<file path="src/rtl/ring_fsm_pkg.sv">
// Shared types and the ring step function for the N-state ring sequencer.
// Imported by ring_fsm_n and ring_hit_counter.

package ring_fsm_pkg;

   typedef enum logic {
      DIR_DOWN = 1'b0,
      DIR_UP   = 1'b1
   } dir_e;

   localparam int RING_STATE_RESET = 0;

   typedef struct packed {
      logic [31:0] state;
      logic        wrap;
   } ring_step_t;

   // A wrap is any move between the two ends of the ring; with N=2 every step is one.
   function automatic ring_step_t ring_next(input int unsigned state,
                                            input dir_e        dir,
                                            input int unsigned n);
      ring_step_t r;
      if (dir == DIR_UP)
         r.state = (state == n - 1) ? 32'd0 : state + 1;
      else
         r.state = (state == 0) ? n - 1 : state - 1;
      r.wrap = ((state == n - 1) && (r.state == 32'd0)) ||
               ((state == 0) && (r.state == n - 1));
      return r;
   endfunction

endpackage

</file>
<file path="src/rtl/ring_hit_counter.sv">
// Saturating match counter for ring_fsm_n; only built when RING_FSM_HITCNT_EN is defined,
// so the default build carries no counter at all.

`ifdef RING_FSM_HITCNT_EN
module ring_hit_counter
   import ring_fsm_pkg::*;
#(
   parameter int CNT_W = 8
) (
   input  logic             CLK,
   input  logic             RST,
   input  logic             INC,
   output logic [CNT_W-1:0] COUNT
);

   logic [CNT_W-1:0] count_q;

   always_ff @(posedge CLK) begin
      if (RST)
         count_q <= '0;
      else if (INC && (count_q != {CNT_W{1'b1}}))
         count_q <= count_q + 1'b1;
   end

   assign COUNT = count_q;

endmodule
`endif

</file>
<file path="src/rtl/ring_fsm_n.sv">
// Parametrised N-state up/down ring sequencer with load, registered match and wrap pulse.
// Define RING_FSM_HITCNT_EN to add the saturating HITS counter (width CNT_W).

module ring_fsm_n
   import ring_fsm_pkg::*;
#(
   parameter int N_STATES = 4,
`ifdef RING_FSM_HITCNT_EN
   parameter int CNT_W    = 8,
`endif
   localparam int SW      = $clog2(N_STATES)
) (
   input  logic          CLK,
   input  logic          RST,
   input  logic          EN,
   input  logic          IN,
   input  logic          LOAD,
   input  logic [SW-1:0] LOAD_VAL,
   input  logic [SW-1:0] MATCH_SEL,
   output logic [SW-1:0] STATE,
   output logic          MATCH,
   output logic          WRAP
`ifdef RING_FSM_HITCNT_EN
   ,
   output logic [CNT_W-1:0] HITS
`endif
);

   if ((N_STATES < 2) || (N_STATES > 256)) begin : g_bad_n
      $error("ring_fsm_n: N_STATES must be within 2..256");
   end

   // One extra bit so N_STATES = 2^SW is representable for range checks.
   localparam logic [SW:0] N_LIMIT = (SW + 1)'(N_STATES);

   logic [SW-1:0] state_q, state_d;
   logic          match_q, match_d;
   logic          wrap_q,  wrap_d;
   logic          state_ok, load_ok, sel_ok;
   ring_step_t    step;

   assign state_ok = {1'b0, state_q}   < N_LIMIT;
   assign load_ok  = {1'b0, LOAD_VAL}  < N_LIMIT;
   assign sel_ok   = {1'b0, MATCH_SEL} < N_LIMIT;

   // An out-of-range target must not match a corrupted state holding the same code.
   assign match_d  = (state_q == MATCH_SEL) && sel_ok;

   always_comb begin
      // NOTE: every output of this block gets a default first, so no path can infer a latch.
      state_d = state_q;
      wrap_d  = 1'b0;
      step    = ring_next(32'(state_q), dir_e'(IN), N_STATES);

      if (LOAD)
         state_d = load_ok ? LOAD_VAL : SW'(RING_STATE_RESET);
      else if (!state_ok)
         state_d = SW'(RING_STATE_RESET);
      else if (EN) begin
         state_d = SW'(step.state);
         wrap_d  = step.wrap;
      end
   end

   always_ff @(posedge CLK) begin
      // NOTE: sequential state uses non-blocking assignments so every register samples pre-edge values.
      if (RST) begin
         state_q <= SW'(RING_STATE_RESET);
         match_q <= 1'b0;
         wrap_q  <= 1'b0;
      end else begin
         state_q <= state_d;
         match_q <= match_d;
         wrap_q  <= wrap_d;
      end
   end

   assign STATE = state_q;
   assign MATCH = match_q;
   assign WRAP  = wrap_q;

`ifdef RING_FSM_HITCNT_EN
   ring_hit_counter #(
      .CNT_W (CNT_W)
   ) u_hit_counter (
      .CLK   (CLK),
      .RST   (RST),
      .INC   (match_d),
      .COUNT (HITS)
   );
`endif

endmodule
</file>
<file path="config.mk">
export PLATFORM = ihp-sg13g2
export DESIGN_NAME = ring_fsm_n
export DESIGN_NICKNAME = d
export VERILOG_FILES = /design/src/rtl/ring_fsm_pkg.sv /design/src/rtl/ring_hit_counter.sv /design/src/rtl/ring_fsm_n.sv
export SDC_FILE = /design/constraint.sdc
export NUM_CORES = 1
export LEC_CHECK = 0
export BUFFER_PORTS_ARGS = -buffer_cell sg13g2_buf_1
export CORE_AREA = 20 20 83 86
export CTS_CLUSTER_SIZE = 5
export DETAILED_ROUTE_END_ITERATION = 16
export DIE_AREA = 0 0 103 106
export GPL_TIMING_DRIVEN = 0
export MAX_ROUTING_LAYER = Metal4
export SYNTH_ARGS = -nofsm -noshare
export SYNTH_HDL_FRONTEND = slang
export SYNTH_SLANG_ARGS = --single-unit
export TNS_END_PERCENT = 1
</file>
<file path="constraint.sdc">
create_clock -name CLK -period 0.8 [get_ports CLK]
set_input_delay 0.08 -clock CLK [delete_from_list [all_inputs] [get_ports CLK]]
set_output_delay 0.08 -clock CLK [all_outputs]
set_load 0.02 [all_outputs]
</file>
==> results of run 1 <==
==> where the power goes <==
part,total [mW],switching (mW),internal [mW]
clock,0.122,0.0486,0.0730
combinational,0.0667,0.0351,0.0316
sequential,0.299,0.0106,0.288
==> layer usage <==
| layer | global-route usage | vias to the layer above | part of all wire |
|---|---|---|---|
| Metal4 | 0 | 0 | 0.0021 |
| Metal3 | 0.0319 | 2 | 0.64 |
| Metal5 | - | - | 0 |
| Metal2 | 0.0211 | 96 | 0.35 |
| Metal1 | - | 121 | - |
==> synthesized netlist by cell type <==
library cell | instances | area share
dfrbpq_1 | 4 | 0.47
xor2_1 | 4 | 0.14
nor3_1 | 3 | 0.066
nand2b_1 | 2 | 0.044
nor2_1 | 2 | 0.035
nor2b_1 | 2 | 0.044
a21oi_1 | 1 | 0.022
a22oi_1 | 1 | 0.026
and2_1 | 1 | 0.022
nand3_1 | 1 | 0.022
nand3b_1 | 1 | 0.031
o21ai_1 | 1 | 0.022
or4_1 | 1 | 0.035
tiehi | 1 | 0.018
==> cell families (layout without fill, tap and decap cells) <==
family | count (synthesis) | in the layout | share of synthesized area
buffers and inverters | 0 | 15 | 0
other | 1 | 4 | 0.0175
AND/OR/NAND/NOR | 13 | 13 | 0.298
AO/OA/AOI/OAI | 3 | 3 | 0.0701
XOR/XNOR | 4 | 4 | 0.140
flip-flops | 4 | 4 | 0.474
==> critical path, stage by stage, from the launching register on <==
cell and delay [ps]:
dfrbpq_1 250, xor2_1 160, or4_1 110, nand3_1 80
==> state kept, by name, summed over array words and instances (netlist names) <==
register	count
MATCH	1
STATE	2
WRAP	1
==> worst paths after layout <==
kind              slack, ps  depth (start not counted)  endpoint
hold / removal          140                          3     MATCH
setup reg to reg         70                          3  STATE[1]
setup / recovery         70                          3  STATE[1]
hold reg to reg         390                          2      WRAP
==> layout by cell type (no fill, tap or decap) <==
cell type / instances
o21ai_1: 1
xor2_1: 4
nand3_1: 1
buf_2: 3
a21oi_1: 1
buf_1: 12
nand3b_1: 1
dfrbpq_1: 4
or4_1: 1
a22oi_1: 1
and2_1: 1
tiehi: 4
nor2_1: 2
nand2b_1: 2
nor2b_1: 2
nor3_1: 3
==> area by class of cell <==
class | count | area share
Multi-Input combinational cell | 20 | 0.383
Sequential cell | 4 | 0.356
Timing Repair Buffer | 12 | 0.158
Tie cell | 4 | 0.0528
Clock buffer | 3 | 0.0495
==> stage by stage <==
stage               std cells  hold WS, ps  utilization
global placement           40          280        0.138
global route               43          147        0.146
floorplan                  28          136            -
detailed placement         40          283        0.138
CTS                        43          142        0.146
finish                     43          145        0.146
==> reports/results.tsv, run 1 <==
stage	metric	value	unit
final_layout	multi_input_area	210	um^2
hold_path	min_path_type	input pin to register	
worst_setup_path	path_class	register to register	
drt	drt_drc_violations_left	0	
timing	hold_viol_final	0	
grt	grt-ovfl-total	0	
synth	synth_seq_cells	4	
drt	vias	219	
timing	final-setup-viol-count	0	
timing	fin_crit	728	ps
cts	cts_buffer_depth	2	
die	die_h	106	um
final_layout	n_fill_cell	289	
timing	period_share	0.910	
final_layout	seqCellArea	196	um^2
grt	grt_pass1_vias	241	
grt	globalRouteTotalUtil	0.0194	
die	die_x	103	um
placement	place_ws	63.9	ps
cts	ctsResizeCount	0	
synth	synth-warning-count	1	
timing	finalSetupTns	0	ps
job	maxCapViolations	0	
worst_setup_path	cp.required	810	ps
die	rows	16	
timing	slew_violations	0	
placement	portBuffers	12	
grt	grt_pass1_wl	1470	um
timing	max_freq	1.37	GHz
worst_setup_path	cp.arrival	740	ps
final_layout	antennaDiodeCount	0	
synth	synth_cell_types	14	
cts	htreeDepth	1	
grt	grt_max_degree	7	
synth	postSynthCellCount	25	
worst_setup_path	crit_path_start_kind	register	
drt	routed_wl	958	um
cts	cts.sinks	4	
placement	gp_congestion	0.621	
die	start_util	0.110	
cts	cts_tree	done	
power	total_power	0.487	mW
cts	cts_root_buffer	buf_2	
hold_path	hold_start	MATCH_SEL[0]	
cts	clk_latency	140	ps
worst_setup_path	critPathLaunch	STATE[0]	
timing	tightest_slew	140	ps
timing	post-route-worst-setup-slack	71.6	ps
synth	syn_area	414	um^2
timing	maxSlewHeadroom	0.944	
worst_setup_path	critPathCaptureType	register	
final_layout	drive_above_1_share	0.0698	
placement	dpl.hpwl	819	um
drt	dr_wl_metal4	2	um
timing	fin_skew	2.04	ps
final_layout	final_area	550	um^2
die	ios	13	
cts	holdBufCountCts	0	
cts	clk_pin_slew	30	ps
power	p_leak	201	nW
drt	wire_per_inst	22.3	um
drt	route.metal3.wl	614	um
drt	drt-initial-drc-count	4	
placement	dpl-instance-area	523	um^2
cts	cts_setup_buffers	0	
worst_setup_path	reg2reg_from	STATE[0]	
drt	ant_nets	0	
synth	syn_avg_cell_area	16.5	um^2
grt	grt_antenna_before_repair	0	
die	coreArea	0.00377	mm^2
die	tapCellCount	0	
status	status	finished clean	
final_layout	syn_to_final_growth	32.9	%
drt	first_pass_iters	4	
power	power_density	887	mW/mm^2
timing	rsz0062_at_grt	false	
final_layout	fin_nets	54	
synth	seq_area_frac_synth	0.474	
drt	vias_per_cell	5.09	
timing	drv_fanout	0	
die	dieArea	0.0109	mm^2
cts	cts_buffers	3	
worst_setup_path	worstPathMaxFanout	6	
power	max-vdd-ir-drop	1.61	mV
drt	wl_metal2	340	um
Power figures use the tool's default switching activity.
==> run 2: changes to the inputs <==
--- a/config.mk
+++ b/config.mk
@@ -5,13 +5,14 @@
 export SDC_FILE = /design/constraint.sdc
 export NUM_CORES = 1
 export LEC_CHECK = 0
-export BUFFER_PORTS_ARGS = -buffer_cell sg13g2_buf_1
+export BUFFER_PORTS_ARGS = -buffer_cell sg13g2_buf_4
 export CORE_AREA = 20 20 83 86
 export CTS_CLUSTER_SIZE = 5
 export DETAILED_ROUTE_END_ITERATION = 16
 export DIE_AREA = 0 0 103 106
 export GPL_TIMING_DRIVEN = 0
 export MAX_ROUTING_LAYER = Metal4
+export PLACE_DENSITY = 0.37
 export SYNTH_ARGS = -nofsm -noshare
 export SYNTH_HDL_FRONTEND = slang
 export SYNTH_SLANG_ARGS = --single-unit
==> run 2 against run 1 <==
  * Maximum frequency grew 1.5%
  * Critical path depth unchanged
  * First-iteration DRC count is 50% higher
  * Clock power barely moved
  * Clock skew is 0.76 ps lower
  * Power up 4.8%
  * Routed wire length decreased by 1.5%
==> reports/results.tsv, run 2 (synthesized netlist as in run 1, its figures left out) <==
stage	metric	value	unit	change
grt	grt_pass1_vias	268		was 241
power	total_power	0.511	mW	was 0.487 mW
final_layout	fin_nets	54		unchanged
grt	grt_pass1_wl	1530	um	was 1470 um
timing	maxSlewHeadroom	0.940		was 0.944
worst_setup_path	path_class	register to register		unchanged
grt	grt-ovfl-total	0		unchanged
drt	vias_per_cell	4.91		was 5.09
cts	clk_pin_slew	30	ps	about the same
cts	cts_tree	done		unchanged
drt	first_pass_iters	2		was 4
final_layout	final_util	0.169		was 0.146
die	rows	16		unchanged
final_layout	antennaDiodeCount	0		unchanged
worst_setup_path	reg2reg_from	STATE[0]		unchanged
die	tapCellCount	0		unchanged
hold_path	hold_end	STATE[0]		was MATCH
cts	cts.sinks	4		unchanged
cts	cts_buffers	3		unchanged
drt	routed_wl	944	um	was 958 um
timing	drv_fanout	0		unchanged
final_layout	final_cell_mix	buf_4, dfrbpq_1, tiehi, xor2_1		was buf_1, dfrbpq_1, tiehi, xor2_1
placement	gp_congestion	0.625		was 0.621
grt	grt_max_degree	7		unchanged
grt	grt_antenna_before_repair	0		unchanged
worst_setup_path	critPathCaptureType	register		unchanged
drt	wire_per_inst	22.0	um	was 22.3 um
worst_setup_path	r2r_end	STATE[1]		unchanged
cts	cts_setup_buffers	0		unchanged
die	die_h	106	um	unchanged
final_layout	syn_to_final_growth	53.9	%	was 32.9%
die	start_util	0.110		unchanged
worst_setup_path	crit_path_start_kind	register		unchanged
worst_setup_path	rr_worst_depth	3		unchanged
timing	final-setup-viol-count	0		unchanged
cts	holdBufCountCts	0		unchanged
timing	fin_crit	717	ps	was 728 ps
drt	vias	211		was 219
cts	ctsResizeCount	0		unchanged
power	max-vdd-ir-drop	2.31	mV	was 1.61 mV
hold_path	hold_depth	2		was 3
timing	period_share	0.897		was 0.910
power	power_density	802	mW/mm^2	was 887 mW/mm^2
die	coreArea	0.00377	mm^2	unchanged
power	p_leak	197	nW	was 201 nW
timing	rsz0062_at_grt	false		unchanged
cts	htreeDepth	1		unchanged
cts	cts_root_buffer	buf_2		unchanged
cts	cts_buffer_depth	2		unchanged
job	maxCapViolations	0		unchanged
final_layout	final_common_cell	buf_4		was buf_1
final_layout	drive_above_1_share	0.349		was 0.0698
drt	drt-initial-drc-count	6		was 4
grt	globalRouteTotalUtil	0.0200		was 0.0194
hold_path	min_path_type	input pin to register		unchanged
worst_setup_path	reg2reg_slack	80	ps	was 70 ps
worst_setup_path	cp.required	810	ps	about the same
timing	fin_skew	1.28	ps	was 2.04 ps
cts	clk_latency	130	ps	was 140 ps
die	dieArea	0.0109	mm^2	unchanged
timing	slew_violations	0		unchanged
timing	max_freq	1.39	GHz	was 1.37 GHz
die	ios	13		unchanged
status	status	finished clean		unchanged
timing	tightest_slew	150	ps	was 140 ps
worst_setup_path	cp.arrival	730	ps	was 740 ps
die	die_x	103	um	unchanged
timing	fin_hold_ws	93.5	ps	was 145 ps
timing	finalSetupTns	0	ps	unchanged
final_layout	largest_register_ff_count	2		unchanged
drt	drt_drc_violations_left	0		unchanged
placement	portBuffers	12		unchanged
timing	hold_viol_final	0		unchanged
worst_setup_path	worstPathMaxFanout	6		unchanged
drt	ant_nets	0		unchanged
hold_path	hold_start	RST		was MATCH_SEL[0]
==> run 2: metrics by stage <==
step	cells	setup slack (ps)	instance area (um^2)
6_report	43	82.6	637
5_1_grt	43	11.0	637
4_1_cts	43	79.0	637
3_5_place_dp	40	92.7	610
3_3_place_gp	40	74.9	610
2_1_floorplan	28	88.9	435
==> run 2: final cells by class <==
type                            count  area [um^2]
Fill cell                         284         3140
Tie cell                            4         29.0
Clock buffer                        3         27.2
Sequential cell                     4          196
Timing Repair Buffer               12          174
Multi-Input combinational cell     20          210
==> run 2: worst max path at each step <==
| stage | endpoint | from | slack, ps |
|---|---|---|---|
| after floorplan | STATE[1] | STATE[0] | 90 |
| after global placement | STATE[1] | STATE[0] | 70 |
| after detailed placement | STATE[1] | STATE[0] | 90 |
| after CTS | STATE[1] | STATE[0] | 80 |
| after global routing | STATE[1] | STATE[0] | 10 |
| final | STATE[1] | STATE[0] | 80 |
==> run 2: critical path, stage by stage, from the launching register on <==
cell,delay (ps)
dfrbpq_1,260
xor2_1,170
or4_1,100
nand3_1,60
==> run 2: power breakdown <==
part | internal, mW | switching (mW)
logic | 0.0528 | 0.0347
clock network | 0.0731 | 0.0509
registers | 0.288 | 0.0109
total | 0.414 | 0.0965
==> run 2: routing by layer <==
| layer | GRT usage | share of wire | routed length, um | up-vias |
|---|---|---|---|---|
| Metal3 | 0.0342 | 0.67 | 637 | 0 |
| Metal4 | 0 | 0 | 0 | 0 |
| Metal2 | 0.0202 | 0.32 | 306 | 89 |
| Metal1 | - | - | - | 122 |
| Metal5 | - | 0 | 0 | - |
==> run 3: changes to the inputs <==
--- a/config.mk
+++ b/config.mk
@@ -5,14 +5,14 @@
 export SDC_FILE = /design/constraint.sdc
 export NUM_CORES = 1
 export LEC_CHECK = 0
-export BUFFER_PORTS_ARGS = -buffer_cell sg13g2_buf_4
 export CORE_AREA = 20 20 83 86
 export CTS_CLUSTER_SIZE = 5
 export DETAILED_ROUTE_END_ITERATION = 16
 export DIE_AREA = 0 0 103 106
+export DONT_BUFFER_PORTS = 1
 export GPL_TIMING_DRIVEN = 0
 export MAX_ROUTING_LAYER = Metal4
-export PLACE_DENSITY = 0.37
+export PLACE_DENSITY = 0.33
 export SYNTH_ARGS = -nofsm -noshare
 export SYNTH_HDL_FRONTEND = slang
 export SYNTH_SLANG_ARGS = --single-unit
==> run 3 against run 2 <==
  * First-iteration DRC count up 17%
  * Combinational power down 55%
  * Hold slack got worse by 92 ps
  * Non-clock buffer count is 11 lower
  * Sequential share of layout area is 11 points higher
  * Final cell count shrank 26%
  * Die area unchanged
==> reports/results.tsv, run 3 (synthesized netlist as in run 1, its figures left out) <==
stage	metric	value	unit	change
final_layout	antennaDiodeCount	0		unchanged
grt	globalRouteTotalUtil	0.0213		was 0.0200
cts	htreeDepth	1		unchanged
grt	use_metal4	0		unchanged
hold_path	min_path_type	input pin to register		unchanged
timing	rsz0062_at_grt	false		unchanged
final_layout	final_cell_mix	tiehi, xor2_1, nor3_1, buf_2		was buf_4, dfrbpq_1, tiehi, xor2_1
drt	ant_nets	0		unchanged
grt	grt_antenna_before_repair	0		unchanged
drt	drt_drc_violations_left	0		unchanged
cts	cts_buffers	3		unchanged
worst_setup_path	worstPathMaxFanout	6		unchanged
power	power_density	989	mW/mm^2	was 802 mW/mm^2
drt	vias	184		was 211
cts	clk_latency	140	ps	was 130 ps
timing	tightest_slew	116	ps	was 150 ps
timing	max_freq	1.42	GHz	was 1.39 GHz
placement	portBuffers	0		was 12
cts	cts_tree	done		unchanged
drt	routed_wl	1000	um	was 944 um
timing	maxSlewHeadroom	0.954		was 0.940
grt	grt-ovfl-total	0		unchanged
final_layout	final_util	0.128		was 0.169
timing	fin_skew	0.427	ps	was 1.28 ps
worst_setup_path	cp.required	820	ps	was 810 ps
grt	metal2_usage	0.0303		was 0.0202
timing	fin_crit	703	ps	was 717 ps
status	status	finished clean		unchanged
timing	slew_violations	0		unchanged
timing	drv_fanout	0		unchanged
die	tapCellCount	0		unchanged
final_layout	drive_above_1_share	0.156		was 0.349
worst_setup_path	cp.arrival	720	ps	was 730 ps
die	coreArea	0.00377	mm^2	unchanged
grt	use_metal3	0.0300		was 0.0342
grt	grt_max_degree	7		unchanged
cts	cts_root_buffer	buf_2		unchanged
die	dieArea	0.0109	mm^2	unchanged
final_layout	largest_register_ff_count	2		unchanged
placement	place_ws	6.31	ps	was 92.7 ps
drt	wire_per_inst	31.3	um	was 22.0 um
final_layout	syn_to_final_growth	16.7	%	was 53.9%
die	rows	16		unchanged
die	ios	13		unchanged
drt	first_pass_iters	2		unchanged
worst_setup_path	critPathCaptureType	register		unchanged
worst_setup_path	path_class	register to register		unchanged
timing	finalSetupTns	0	ps	unchanged
cts	cts.sinks	4		unchanged
timing	period_share	0.879		was 0.897
final_layout	fin_nets	43		was 54
timing	final-setup-viol-count	0		unchanged
drt	vias_per_cell	5.75		was 4.91
power	p_leak	204	nW	was 197 nW
cts	cts_buffer_depth	2		unchanged
final_layout	n_fill_cell	292		was 284
die	die_h	106	um	unchanged
timing	hold_viol_final	0		unchanged
drt	drt-initial-drc-count	7		was 6
die	start_util	0.110		unchanged
grt	grt_pass1_wl	1530	um	about the same
power	max-vdd-ir-drop	0.981	mV	was 2.31 mV
grt	busiest_layer	Metal2		was Metal3
timing	post-route-worst-setup-slack	96.7	ps	was 82.6 ps
die	die_x	103	um	unchanged
placement	gp_congestion	0.596		was 0.625
cts	clk_pin_slew	30	ps	about the same
worst_setup_path	crit_path_start_kind	register		unchanged
grt	grt_pass1_vias	197		was 268
job	maxCapViolations	0		unchanged
run 3: layout make-up:
cell class / instances / area (um^2) / share of cell area
multi-input combinational: 20 / 210 / 0.436
sequential: 4 / 200 / 0.414
tie: 4 / 29.0 / 0.0602
clock buffer: 3 / 27.2 / 0.0564
timing repair buffer: 1 / 16.3 / 0.0338
run 3: path summary, 6_finish.rpt:
check | cells after the start | slack [ps] | startpoint | to
setup / recovery | 3 | 100 | STATE[0] | STATE[1]
hold / removal | 1 | 1 | LOAD | WRAP
setup reg to reg | 3 | 100 | STATE[0] | STATE[1]
hold reg to reg | 2 | 400 | STATE[1] | WRAP
run 3: routing by layer:
metal	share of wire	vias up	routed length, um
Metal5	0	-	0
Metal4	0	0	0
Metal3	0.63	0	633
Metal2	0.37	85	368
Metal1	-	99	-
run 3: per-stage QoR:
step / instance area [um^2] / hold slack (ps) / cells / power, mW
after floorplan: 435 / 136 / 28 / 0.340
after global placement: 435 / 142 / 28 / 0.349
final: 483 / 1.30 / 32 / 0.477
after detailed placement: 435 / 143 / 28 / 0.348
after global routing: 483 / 1.57 / 32 / 0.503
after CTS: 481 / 2.48 / 32 / 0.485
run 3: critical path: stages, from the launching register on:
cell and delay [ps]:
dfrbpq_2 240, xor2_1 130, or4_1 170, nand3_1 40
run 3: repair_timing:
action	4_1_cts	5_1_grt
setup endpoints to repair	1	1
resized for setup	1	1
hold buffers	1	0
pin swaps	0	0
endpoints found under the hold margin	2	0
setup buffers	0	0
run 3: power by group:
group,total [mW],internal [mW],switching (mW)
clock,0.126,0.0731,0.0528
sequential,0.311,0.291,0.0202
combinational,0.0396,0.0245,0.0151
total,0.477,0.389,0.0881
